--- config.mk ---
export PLATFORM = asap7
export DESIGN_NAME = iw_pingpong_flat
export DESIGN_NICKNAME = d
export VERILOG_FILES = /design/src/rtl/iw_pkg.sv /design/src/rtl/iw_pingpong_if.sv /design/src/rtl/iw_bank.sv /design/src/rtl/iw_pingpong.sv /design/src/flat_wrapper.sv
export SDC_FILE = /design/constraint.sdc
export NUM_CORES = 1
export LEC_CHECK = 0
export ABC_CLOCK_PERIOD_IN_PS = 1060
export CORE_MARGIN = 1.5
export CORE_UTILIZATION = 51
export CORNER = WC
export CTS_BUF_LIST = BUFx4_ASAP7_75t_R BUFx8_ASAP7_75t_R BUFx16f_ASAP7_75t_R
export DETAILED_ROUTE_END_ITERATION = 8
export DONT_BUFFER_PORTS = 1
export PLACE_DENSITY = 0.8
export SKIP_CTS_REPAIR_TIMING = 1
export SYNTH_ARGS = -nofsm -noshare
export SYNTH_HDL_FRONTEND = slang
export SYNTH_SLANG_ARGS = --single-unit
--- constraint.sdc ---
# times in ps, capacitances in fF
create_clock -name clk -period 1060 [get_ports clk]
set_input_delay 212 -clock clk [delete_from_list [all_inputs] [get_ports clk]]
set_output_delay 212 -clock clk [all_outputs]
set_load 2 [all_outputs]
--- src/rtl/iw_pkg.sv ---
// Shared constants, issue-FSM state type and width helper for the ping-pong input wrapper.
package iw_pkg;

  localparam int unsigned DATA_W_DEF = 16;
  localparam int unsigned N_OPS_DEF  = 4;
  localparam int unsigned NUM_BANKS  = 2;

  typedef enum logic [0:0] {
    IW_IDLE = 1'b0,
    IW_HOLD = 1'b1
  } iw_issue_t;

  // Index width for n entries, never narrower than one bit.
  function automatic int unsigned idx_w(input int unsigned n);
    return (n <= 1) ? 1 : $clog2(n);
  endfunction

endpackage

--- src/rtl/iw_pingpong_if.sv ---
// Upstream word handshake, IMC job interface and status bundle for iw_pingpong.
interface iw_pingpong_if
  import iw_pkg::*;
#(
  parameter int unsigned DATA_W = DATA_W_DEF,
  parameter int unsigned N_OPS  = N_OPS_DEF
);

  localparam int unsigned IDX_W = idx_w(N_OPS);
  localparam int unsigned OPS_W = N_OPS * DATA_W;

  logic              flush;
  logic              dataReady;
  logic [DATA_W-1:0] dataIn;
  logic              dataAccept;
  logic              imc_ready;
  logic              imc_start;
  logic [OPS_W-1:0]  ops;
  logic [IDX_W-1:0]  fill_idx;
  logic [1:0]        banks_full;

  // Environment side: upstream producer plus IMC
  modport master (
    output flush, dataReady, dataIn, imc_ready,
    input  dataAccept, imc_start, ops, fill_idx, banks_full
  );

  // Wrapper side
  modport slave (
    input  flush, dataReady, dataIn, imc_ready,
    output dataAccept, imc_start, ops, fill_idx, banks_full
  );

endinterface

--- src/rtl/iw_bank.sv ---
// One operand bank: N_OPS x DATA_W register file, single write port, flat read of all slots.
module iw_bank
  import iw_pkg::*;
#(
  parameter int unsigned DATA_W = DATA_W_DEF,
  parameter int unsigned N_OPS  = N_OPS_DEF,
  localparam int unsigned IDX_W = idx_w(N_OPS),
  localparam int unsigned OPS_W = N_OPS * DATA_W
) (
  input  logic              clk,
  input  logic              rst,
  input  logic              we,
  input  logic [IDX_W-1:0]  widx,
  input  logic [DATA_W-1:0] wdata,
  output logic [OPS_W-1:0]  rdata
);

  logic [DATA_W-1:0] mem [N_OPS];

  always_ff @(posedge clk or posedge rst) begin
    if (rst) begin
      for (int k = 0; k < int'(N_OPS); k++) begin
        mem[k] <= '0;
      end
    end else if (we) begin
      mem[widx] <= wdata;
    end
  end

  // Slot k lands at [k*DATA_W +: DATA_W]
  for (genvar k = 0; k < int'(N_OPS); k++) begin : g_rd
    assign rdata[k*DATA_W +: DATA_W] = mem[k];
  end

endmodule

--- src/rtl/iw_pingpong.sv ---
// Double-buffered operand collector: fills one bank word by word while the other set is issued to the IMC.
module iw_pingpong
  import iw_pkg::*;
#(
  parameter int unsigned DATA_W = DATA_W_DEF,
  parameter int unsigned N_OPS  = N_OPS_DEF
) (
  input  logic          clk,
  input  logic          rst,
  iw_pingpong_if.slave  bus
);

  localparam int unsigned IDX_W = idx_w(N_OPS);
  localparam int unsigned OPS_W = N_OPS * DATA_W;
  localparam logic [IDX_W-1:0] LAST_IDX = IDX_W'(N_OPS - 1);

  iw_issue_t        state_q;
  iw_issue_t        state_d;
  logic [IDX_W-1:0] fill_idx_q;
  logic [1:0]       banks_full_q;
  logic             wr_ptr_q;
  logic             rd_ptr_q;
  logic             imc_start_q;
  logic [OPS_W-1:0] ops_q;

  logic             accept_c;
  logic             xfer_c;
  logic             complete_c;
  logic             issue_c;

  logic [OPS_W-1:0] bank_rd [NUM_BANKS];

  // Accept depends only on registered occupancy plus rst/flush, never on dataReady
  assign accept_c   = !rst && !bus.flush && (banks_full_q != 2'd2);
  assign xfer_c     = bus.dataReady && accept_c;
  assign complete_c = xfer_c && (fill_idx_q == LAST_IDX);

  for (genvar b = 0; b < int'(NUM_BANKS); b++) begin : g_bank
    iw_bank #(
      .DATA_W (DATA_W),
      .N_OPS  (N_OPS)
    ) u_bank (
      .clk   (clk),
      .rst   (rst),
      .we    (xfer_c && (wr_ptr_q == 1'(b))),
      .widx  (fill_idx_q),
      .wdata (bus.dataIn),
      .rdata (bank_rd[b])
    );
  end

  // Issue FSM state register
  always_ff @(posedge clk or posedge rst) begin
    if (rst) begin
      state_q <= IW_IDLE;
    end else begin
      state_q <= state_d;
    end
  end

  // Issue FSM next state; HOLD spaces starts so the IMC can drop imc_ready
  always_comb begin
    state_d = state_q;
    issue_c = 1'b0;
    case (state_q)
      IW_IDLE: begin
        if ((banks_full_q != 2'd0) && bus.imc_ready) begin
          issue_c = 1'b1;
          state_d = IW_HOLD;
        end
      end
      IW_HOLD: state_d = IW_IDLE;
      default: state_d = IW_IDLE;
    endcase
    if (bus.flush) begin
      issue_c = 1'b0;
      state_d = IW_IDLE;
    end
  end

  // Fill/issue bookkeeping; flush leaves ops untouched
  always_ff @(posedge clk or posedge rst) begin
    if (rst) begin
      fill_idx_q   <= '0;
      banks_full_q <= 2'd0;
      wr_ptr_q     <= 1'b0;
      rd_ptr_q     <= 1'b0;
      imc_start_q  <= 1'b0;
      ops_q        <= '0;
    end else if (bus.flush) begin
      fill_idx_q   <= '0;
      banks_full_q <= 2'd0;
      wr_ptr_q     <= 1'b0;
      rd_ptr_q     <= 1'b0;
      imc_start_q  <= 1'b0;
    end else begin
      imc_start_q <= issue_c;
      if (xfer_c) begin
        fill_idx_q <= complete_c ? '0 : fill_idx_q + IDX_W'(1);
      end
      if (complete_c) begin
        wr_ptr_q <= ~wr_ptr_q;
      end
      if (issue_c) begin
        ops_q    <= bank_rd[rd_ptr_q];
        rd_ptr_q <= ~rd_ptr_q;
      end
      case ({complete_c, issue_c})
        2'b10:   banks_full_q <= banks_full_q + 2'd1;
        2'b01:   banks_full_q <= banks_full_q - 2'd1;
        default: banks_full_q <= banks_full_q;
      endcase
    end
  end

  assign bus.dataAccept = accept_c;
  assign bus.imc_start  = imc_start_q;
  assign bus.ops        = ops_q;
  assign bus.fill_idx   = fill_idx_q;
  assign bus.banks_full = banks_full_q;

endmodule
--- src/flat_wrapper.sv ---
// flat-port wrapper written by rule: the top's interface ports become plain ports
module iw_pingpong_flat import iw_pkg::*;
#(
  parameter int unsigned DATA_W = DATA_W_DEF,
  parameter int unsigned N_OPS  = N_OPS_DEF
)
  (clk, rst, bus_flush, bus_dataReady, bus_dataIn, bus_imc_ready, bus_dataAccept, bus_imc_start, bus_ops, bus_fill_idx, bus_banks_full);
  iw_pingpong_if #(.DATA_W(DATA_W), .N_OPS(N_OPS)) bus_i ();
  input  logic clk;
  input  logic rst;
  input wire logic [$bits(bus_i.flush)-1:0] bus_flush;
  input wire logic [$bits(bus_i.dataReady)-1:0] bus_dataReady;
  input wire logic [$bits(bus_i.dataIn)-1:0] bus_dataIn;
  input wire logic [$bits(bus_i.imc_ready)-1:0] bus_imc_ready;
  output wire logic [$bits(bus_i.dataAccept)-1:0] bus_dataAccept;
  output wire logic [$bits(bus_i.imc_start)-1:0] bus_imc_start;
  output wire logic [$bits(bus_i.ops)-1:0] bus_ops;
  output wire logic [$bits(bus_i.fill_idx)-1:0] bus_fill_idx;
  output wire logic [$bits(bus_i.banks_full)-1:0] bus_banks_full;
  assign bus_i.flush = bus_flush;
  assign bus_i.dataReady = bus_dataReady;
  assign bus_i.dataIn = bus_dataIn;
  assign bus_i.imc_ready = bus_imc_ready;
  assign bus_dataAccept = bus_i.dataAccept;
  assign bus_imc_start = bus_i.imc_start;
  assign bus_ops = bus_i.ops;
  assign bus_fill_idx = bus_i.fill_idx;
  assign bus_banks_full = bus_i.banks_full;
  iw_pingpong #(.DATA_W(DATA_W), .N_OPS(N_OPS)) u_core (.clk(clk), .rst(rst), .bus(bus_i));
endmodule
==> metrics.txt, run 1 <==
Final Setup Violations=0; Core ar.=266 µm²; Clock Latency Late Sink=161 ps; final WL=2.90 mm; die area=379 µm²; reg-to-reg endpoint=u_core.bus.ops[28]$_DFFE_PP0P_; Routed wire per std cell=2.32 µm; Leak Pwr=1540 nW; die span in x=19.5 µm; Worst Hold Launch=bus_flush; overall routing resource usage=0.0903; CP startpoint kind=flip-flop; failing checks=slew limit; Tcrit/Tclk final=0.601; M3 routed WL=1.41 mm; placed insts=1221; vias after detailed routing=9098; Final Non-Filler Cells=1253; DRC Markers=0; Critical Path RT=1204 ps; layout cell share with drive strength beyond 1=0.273; Max-Cap Viols=0; clock transition at the registers of the reported paths=26 ps; complex-gate fraction of the synthesized area=0.254; simple-gate area share of the yosys netlist=0.0938; minimum clock period=637 ps; max-slew violations=53; setup_tns=0 ps; xor and xnor fraction of the mapped netlist area=0.00232; Setup WS pre-CTS=357 ps; WHS Path Cells=1; CTS buffer count=17; crit-path max FO=44; Antenna Nets Post-Route=0; Mapped Cells=957; H-tree Lvls=4; CTS tree=done; Critical R2R Launch=u_core.bus.imc_start$_DFF_PP0_; Bufs on Longest Clock Path=2; WHS Endpoint=u_core.wr_ptr_q$_DFFE_PP0P_; fmax=1.57 GHz; PwrDens=2340 nW/µm²; relative slew slack=-0.125; Area growth syn-to-layout=10.6%; Pre-antenna DRT Iters=4; Worst Slack Setup Final=423 ps; Worst Skew=12.5 ps; Seq/Total Area, Yosys=0.545; RSZ-0062 raised after global routing=no; Yosys Warn Count=1; post-DP HPWL=1.82 mm; crit path capture type=flip-flop; largest family of logic cells by synthesized area=compound AO/OA/AOI/OAI gates; Hold WC Path Type=input port to flip-flop; average size of a mapped cell=0.145 µm²; Final Hold Fails=0; Pint=0.249 mW; Crit Path Class=flip-flop to flip-flop; Antenna diodes=0; Top Ports=91; vias in the first global route=7950; worst r2r path cells=7; largest net degree at the start of global routing=93; synth unique cells=30; worst-margin pin slew=360 ps; CTS sink count=199; number of DRC markers in iteration 0=315; Psw=0.108 mW; status=finished, violations left; I/O Buffers=0; Cell Area, Synth=139 µm²; Max VDD drop=1170 µV; R2R Setup Slk=423 ps; clock share of power=0.469; first-pass GRT wire length=4.40 mm; arrival time of the worst setup path=781 ps; M2 wire length=990 µm; CTS root buffer=BUFx4; Fillers=1329; Comb pwr share=0.139; sequential share of power=0.392; Die Ht=19.5 µm; adder-cell share of the synthesized area=0; Rows=60; nets@finish=1141; GP Congestion=0.550; vias per cell=7.26; FF+latch count, synth=199; Net Sw Frac=0.301; Initial Util=0.521; M4 wire len=419 µm; grt total ovfl=0
through the flow:
| step | cell area [µm²] | hold WS, ps | utilization | power (mW) |
|---|---|---|---|---|
| 2_1_floorplan | 147 | 103 | - | 0.188 |
| 3_3_place_gp | 146 | 104 | 0.549 | 0.191 |
| 3_5_place_dp | 146 | 105 | 0.549 | 0.192 |
| 4_1_cts | 153 | 31.8 | 0.576 | 0.358 |
| 5_1_grt | 153 | 26.4 | 0.576 | 0.367 |
| 6_report | 153 | 33.8 | 0.576 | 0.358 |
cells in the final DEF (no fill, tap or decap), types with 6 or more instances in the layout:
cell type	count
DFFASRHQNx1	199
TIEHIx1	199
INVx1	197
OA21x2	129
AO21x1	101
NAND2x1	65
OA211x2	64
OR3x1	50
AO21x2	50
BUFx16f	16
INVx2	6
NAND2x2	6
layout make-up:
cell class | count | area (µm²) | area share
clock buffers | 17 | 5.23 | 0.0342
clock inverters | 15 | 2.08 | 0.0136
inverters | 202 | 8.97 | 0.0585
multi-input cells | 493 | 48.6 | 0.317
flip-flops and latches | 199 | 75.4 | 0.492
well taps | 120 | 3.50 | 0.0228
tie cells | 199 | 8.70 | 0.0568
repair buffers | 8 | 0.714 | 0.00466
kinds of logic after synthesis:
| group | Yosys count |
|---|---|
| buf+inv | 264 |
| compound gates | 348 |
| xor+xnor | 2 |
| flops | 199 |
| simple gates | 143 |
| other cells | 1 |
cell usage after synthesis (all sizes together):
| master | instances | area share |
|---|---|---|
| AND2 | 5 | 0.0032 |
| AO21 | 151 | 0.10 |
| AOI211 | 1 | 0.0013 |
| INV | 202 | 0.064 |
| OR5 | 1 | 0.00084 |
| DFFASRHQN | 199 | 0.54 |
| AND4 | 2 | 0.0015 |
| TIEHI | 1 | 0.00032 |
| BUF | 62 | 0.040 |
| OR2 | 2 | 0.0013 |
| AND3 | 5 | 0.0035 |
| XOR2 | 1 | 0.0012 |
| OA211 | 64 | 0.054 |
| AOI21 | 1 | 0.00084 |
| OA21 | 129 | 0.095 |
| NAND2 | 71 | 0.047 |
| NOR2 | 5 | 0.0032 |
| AO211 | 1 | 0.0017 |
| XNOR2 | 1 | 0.0012 |
| OR3 | 52 | 0.033 |
| AOI22 | 1 | 0.0011 |
layer usage:
metal	GRT usage	vias up	part of all wire
M4	0.0336	78	0.14
M5	0.0205	0	0.027
M6	0	0	0
M1	-	3223	-
M3	0.177	682	0.49
M2	0.214	5115	0.34
M7	0	-	0
power by group through the flow:
stage | clock, mW | sequential, mW | combinational, mW
CTS | 0.168 | 0.140 | 0.0494
finish | 0.168 | 0.140 | 0.0497
floorplan | 0 | 0.142 | 0.0459
global route | 0.174 | 0.141 | 0.0525
detailed placement | 0 | 0.143 | 0.0490
global placement | 0 | 0.143 | 0.0482
registers in the layout, indices dropped and copies added (netlist names):
name	flops
u_core.bus.banks_full	2
u_core.bus.fill_idx	2
u_core.bus.ops	64
u_core.wr_ptr_q	1
u_core.rd_ptr_q	1
u_core.bus.imc_start	1
u_core.g_bank.u_bank.rdata	128
worst max-delay path by stage:
stage / end / from / cells after the start / slack, ps
6_report: u_core.bus.ops[28]$_DFFE_PP0P_ / u_core.bus.imc_start$_DFF_PP0_ / 7 / 423
5_1_grt: u_core.bus.ops[20]$_DFFE_PP0P_ / u_core.bus.imc_start$_DFF_PP0_ / 7 / 404
4_1_cts: u_core.bus.ops[22]$_DFFE_PP0P_ / u_core.bus.imc_start$_DFF_PP0_ / 7 / 435
3_5_place_dp: u_core.bus.ops[22]$_DFFE_PP0P_ / bus_imc_ready / 7 / 357
3_3_place_gp: u_core.bus.ops[21]$_DFFE_PP0P_ / bus_imc_ready / 7 / 364
2_1_floorplan: u_core.bus.banks_full[0]$_DFFE_PP0P_ / rst / 1 / 382
worst max-delay path, cell delays in order (launching register included):
cell,delay (ps)
DFFASRHQNx1,120
NAND2x2,38
AO21x2,34
OR2x2,86
INVx2,127
BUFx2,94
OA211x2,73
AO21x2,40
No activity file was read; power rests on OpenSTA's default activity.
==> run 2: changes to the inputs <==
- ABC_CLOCK_PERIOD_IN_PS: 1060 -> 520
- clock period: 1060 -> 520 ps (I/O delays scaled with it)
==> run 2 against run 1 <==
The flow now finishes without violations. Critical endpoint is now u_core.g_bank[0].u_bank.rdata[46]$_DFFE_PP0P_. Global-route usage fell by 0.17 points. Largest power group unchanged. Clock-buffer cell count increased by 4. Highest routed layer unchanged. Sequential power increased by 100%. Via count increased by 4.0%. Clock skew decreased by 0.83 ps. Die area is the same.
==> metrics.txt, run 2 (same netlist as run 1, synthesis figures left out) <==
status=complete, no violations; vias per cell=7.25 (-0.21%); CTS tree=done; M4 wire len=440 µm (+5.0%); M2 Use GR=0.213 (-0.00145); relative slew slack=0.127 (+0.251); Leak Pwr=1620 nW (+5.5%); CTS root buffer=BUFx4; largest net degree at the start of global routing=118 (+27%); final WL=2.89 mm (-0.52%); Clock Latency Late Sink=159 ps (-2 ps); minimum clock period=505 ps (-132 ps); Pre-antenna DRT Iters=4 (unchanged); layout cell share with drive strength beyond 1=0.305 (+0.0325); Hold WC Path Type=input port to flip-flop; M3 routed WL=1.40 mm (-0.92%); worst-path cell chain=INVx2 -> AOI211x1 -> BUFx5 -> NAND2x2 -> OA21x2 -> BUFx2; most frequent cells in the layout=199 x DFFASRHQNx1, 199 x TIEHIx1, 197 x INVx1; clock transition at the registers of the reported paths=23 ps (-2 ps); die area=379 µm² (unchanged); Top Usage Layer GRT=M2; number of DRC markers in iteration 0=239 (-24%); Pwr Total=0.734 mW (+110%); Bufs on Longest Clock Path=2 (unchanged); nets@finish=1195 (+4.7%); DRC Markers=0 (unchanged); Crit Path Class=flip-flop to flip-flop; worst-margin pin slew=280 ps (-80.4 ps); max reg flops=128 (unchanged); die span in x=19.5 µm (unchanged); Core ar.=266 µm² (unchanged); CP max stage cell=DFFASRHQNx1; CTS buffer count=17 (unchanged); first-pass GRT wire length=4.33 mm (-1.6%); H-tree Lvls=4 (unchanged); Final Setup Violations=0 (unchanged); arrival time of the worst setup path=627 ps (-154 ps); crit path capture type=flip-flop; CTS sink count=199 (unchanged); Initial Util=0.521 (unchanged); CP startpoint kind=flip-flop; M2 wire length=988 µm (-0.20%); global-route M3 utilization=0.172 (-0.00502); GP Congestion=0.561 (+1.9%); Die Ht=19.5 µm (unchanged); Max-Cap Viols=0 (unchanged); Top Ports=91 (unchanged); setup_tns=0 ps (unchanged); max-slew violations=0 (-100%); post-DP HPWL=1.83 mm (+0.48%); overall routing resource usage=0.0886 (-0.00167); Routed wire per std cell=2.21 µm (-4.6%); max incr delay on CP=111 ps (-16 ps); grt total ovfl=0 (unchanged); fmax=1.98 GHz (+26%); vias after detailed routing=9463 (+4.0%); vias in the first global route=7863 (-1.1%); Final Hold Fails=0 (unchanged); Area growth syn-to-layout=13.5%; Critical Path RT=643 ps (-561 ps); crit-path max FO=29 (-34%); Max VDD drop=2500 µV (+110%); M4 Resource Use GR=0.0330 (-0.000607); RSZ-0062 raised after global routing=no; Antenna Nets Post-Route=0 (unchanged); Tcrit/Tclk final=0.970 (+0.370); PwrDens=4660 nW/µm² (+100%); Antenna diodes=0 (unchanged); Rows=60 (unchanged); I/O Buffers=0 (unchanged); Worst Skew=11.7 ps (-0.826 ps)
run 2: power breakdown:
part	leakage, nW	switching [mW]	internal [mW]
logic	1090	0.0558	0.0539
clock network	137	0.140	0.197
registers	397	0.0171	0.268
run 2: layer usage:
layer | share of wire | up-vias
M7 | 0 | -
M6 | 0 | 0
M5 | 0.020 | 0
M4 | 0.15 | 77
M3 | 0.48 | 782
M2 | 0.34 | 5274
M1 | - | 3330
run 2: layout make-up:
cell class	count	area [µm²]
Multi-Input combinational cell	493	48.6
Inverter	202	9.00
Sequential cell	199	75.4
Timing Repair Buffer	62	5.06
Fill cell	1312	109
Clock inverter	10	1.28
Tie cell	199	8.70
Tap cell	120	3.50
Clock buffer	21	5.72
run 2: critical path, delay by kind of cell, from the launching register on:
kind	cells	cell delay [ps]
simple gates	1	73
compound gates	2	116
buf+inv	3	155
flops	1	111
run 2: path summary, 6_finish.rpt:
kind / from / to / slack [ps] / cells after the start
worst max register to register: u_core.bus.banks_full[1]$_DFFE_PP0P_ / u_core.g_bank[0].u_bank.rdata[46]$_DFFE_PP0P_ / 15 / 6
worst max-delay path: u_core.bus.banks_full[1]$_DFFE_PP0P_ / u_core.g_bank[0].u_bank.rdata[46]$_DFFE_PP0P_ / 15 / 6
max in group asynchronous: rst / u_core.g_bank[0].u_bank.rdata[29]$_DFFE_PP0P_ / 289 / 4
worst min register to register: u_core.g_bank[1].u_bank.rdata[48]$_DFFE_PP0P_ / u_core.g_bank[1].u_bank.rdata[48]$_DFFE_PP0P_ / 105 / 2
min in group asynchronous: rst / u_core.bus.banks_full[0]$_DFFE_PP0P_ / 7 / 3
worst min-delay path: bus_dataIn[5] / u_core.g_bank[0].u_bank.rdata[53]$_DFFE_PP0P_ / 5 / 2
run 2: through the flow:
step	instance area (µm²)	instances	utilization	hold slack, ps	setup slack (ps)
after global placement	147	1231	0.553	95.0	66.1
after floorplan	147	1155	-	92.9	114
after CTS	154	1262	0.579	-72.4	29.1
after detailed placement	147	1231	0.553	95.5	59.6
after global routing	157	1306	0.591	-0.143	4.51
final	157	1306	0.591	5.12	15.3
==> run 3: changes to the inputs <==
- CELL_PAD_IN_SITES_DETAIL_PLACEMENT: not set -> 1
- CELL_PAD_IN_SITES_GLOBAL_PLACEMENT: not set -> 2
- CORE_UTILIZATION: 51 -> 39
- PLACE_DENSITY: 0.8 -> 0.87
==> run 3 against run 2 <==
Hold slack worse by 0.54 ps. Power rose by 2.6%. Largest cell class unchanged. Critical path depth is 3 lower. Clock-buffer cell count shrank 2. Highest routed layer unchanged.
==> metrics.txt, run 3 (same netlist as run 1, synthesis figures left out) <==
status=complete, no violations; Bufs on Longest Clock Path=2 (unchanged); crit path buf inv count=1 (-2); CTS tree=done; layout cell share with drive strength beyond 1=0.305 (unchanged); post-DP HPWL=2.12 mm (+16%); first-pass GRT wire length=4.88 mm (+13%); clock share of power=0.470 (+0.011); Worst Setup SP=u_core.bus.banks_full[1]$_DFFE_PP0P_; minimum clock period=493 ps (-11.6 ps); worst-path cell chain=INVx2 -> AND2x2 -> NOR2x1; CTS buffer count=17 (unchanged); Final Cell Area=158 µm² (+0.71%); Top Ports=91 (unchanged); Placement Cell Area=148 µm² (+0.36%); R2R Setup Slk=33 ps (+18 ps); Crit Path Class=flip-flop to output pin; final WL=3.33 mm (+15%); max incr delay on CP=113 ps (+2 ps); max-slew violations=0 (unchanged); H-tree Lvls=4 (unchanged); Max-Cap Viols=0 (unchanged); fmax=2.03 GHz (+2.4%); M3 routed WL=1.66 mm (+19%); die span in x=21.8 µm (+12%); nets@finish=1194 (-0.084%); PwrDens=4750 nW/µm² (+1.9%); Pre-antenna DRT Iters=4 (unchanged); vias after detailed routing=9512 (+0.52%); Pwr Total=0.753 mW (+2.6%); largest net degree at the start of global routing=92 (-22%); worst-margin pin slew=197 ps (-82.6 ps); CP startpoint kind=flip-flop; CP Capture Point=bus_dataAccept; crit path capture type=output pin; Max VDD drop=2260 µV (-9.7%); Final Non-Filler Cells=1324 (+1.4%); clock transition at the registers of the reported paths=27 ps (+3 ps); DRC Markers=0 (unchanged); number of DRC markers in iteration 0=265 (+11%); GP Congestion=0.533 (-5.0%); M2 wire length=1.26 mm (+27%); placed insts=1249 (+1.5%); sequential share of power=0.379 (-0.011); CTS sink count=199 (unchanged); crit-path max FO=6 (-79%); CTS root buffer=BUFx4; vias per cell=7.18 (-0.85%); Worst Skew=13.6 ps (+1.95 ps); Routed wire per std cell=2.52 µm (+14%); Psw=0.228 mW (+7.2%); vias in the first global route=8348 (+6.2%); Comb pwr share=0.151 (about the same); Antenna Nets Post-Route=0 (unchanged); grt total ovfl=0 (unchanged); die area=477 µm² (+26%); setup_tns=0 ps (unchanged); Pint=0.523 mW (+0.73%); relative slew slack=0.385 (+0.258); overall routing resource usage=0.0814 (-0.00720); worst r2r path cells=6 (unchanged); Critical R2R Launch=u_core.bus.banks_full[1]$_DFFE_PP0P_; Antenna diodes=0 (unchanged); Clock Latency Late Sink=163 ps (+4 ps); arrival time of the worst setup path=389 ps (-238 ps); CP max stage cell=DFFASRHQNx1; Net Sw Frac=0.303 (+0.0129); Leak Pwr=1630 nW (+0.22%); RSZ-0062 raised after global routing=no; Hold WC Path Type=input port to flip-flop; Final Setup Violations=0 (unchanged); Critical Path RT=416 ps (-227 ps); Rows=69 (+15%); M4 wire len=350 µm (-20%); Initial Util=0.396 (-0.125); Die Ht=21.8 µm (+12%); Core ar.=350 µm² (+32%); reg-to-reg endpoint=u_core.g_bank[0].u_bank.rdata[43]$_DFFE_PP0P_; Tcrit/Tclk final=0.948 (-0.0224); Crit. path cell count=3 (-3); Final Hold Fails=0 (unchanged); Area growth syn-to-layout=14.3%; most frequent cells in the layout=199 x DFFASRHQNx1, 199 x TIEHIx1, 197 x INVx1; I/O Buffers=0 (unchanged); max reg flops=128 (unchanged); crit-path leading delay family=flip-flops
run 3: layout make-up:
cell class	instances	area, µm²
fillers	2203	192
flip-flops and latches	199	75.4
tie cells	199	8.70
well taps	138	4.02
repair buffers	61	5.06
multi-input cells	493	48.6
clock buffers	19	5.58
inverters	202	9.00
clock inverters	13	2.01
run 3: worst min-delay path by stage:
stage / startpoint / endpoint / cells after the start
3_3_place_gp: bus_flush / u_core.wr_ptr_q$_DFFE_PP0P_ / 1
6_report: bus_flush / u_core.wr_ptr_q$_DFFE_PP0P_ / 4
2_1_floorplan: bus_flush / u_core.wr_ptr_q$_DFFE_PP0P_ / 1
3_5_place_dp: bus_flush / u_core.wr_ptr_q$_DFFE_PP0P_ / 1
5_1_grt: bus_dataIn[5] / u_core.g_bank[1].u_bank.rdata[5]$_DFFE_PP0P_ / 2
4_1_cts: bus_flush / u_core.wr_ptr_q$_DFFE_PP0P_ / 1
run 3: tightest hold or removal path: stages:
cell     delay, ps
BUFx2           20
BUFx2           28
AOI21x1         12
BUFx2           26
run 3: stage by stage:
step	utilization	hold WS [ps]	setup slack, ps
after floorplan	-	92.9	114
after global placement	0.421	94.2	67.6
after detailed placement	0.421	94.4	58.0
after CTS	0.443	-79.0	25.5
after global routing	0.452	-0.587	13.2
final	0.452	4.58	27.0
run 3: metal layers:
metal	track usage	vias to the layer above	share of wire
M1	-	3329	-
M2	0.187	5587	0.38
M3	0.166	530	0.50
M4	0.0293	66	0.11
M5	0.0149	0	0.019
M6	0	0	0
M7	0	-	0
run 3: power groups by stage:
stage	sequential, mW	clock, mW	combinational (mW)
after global placement	0.290	0	0.0990
after CTS	0.285	0.357	0.102
after global routing	0.287	0.367	0.121
after detailed placement	0.291	0	0.101
final	0.285	0.353	0.114
after floorplan	0.288	0	0.0925
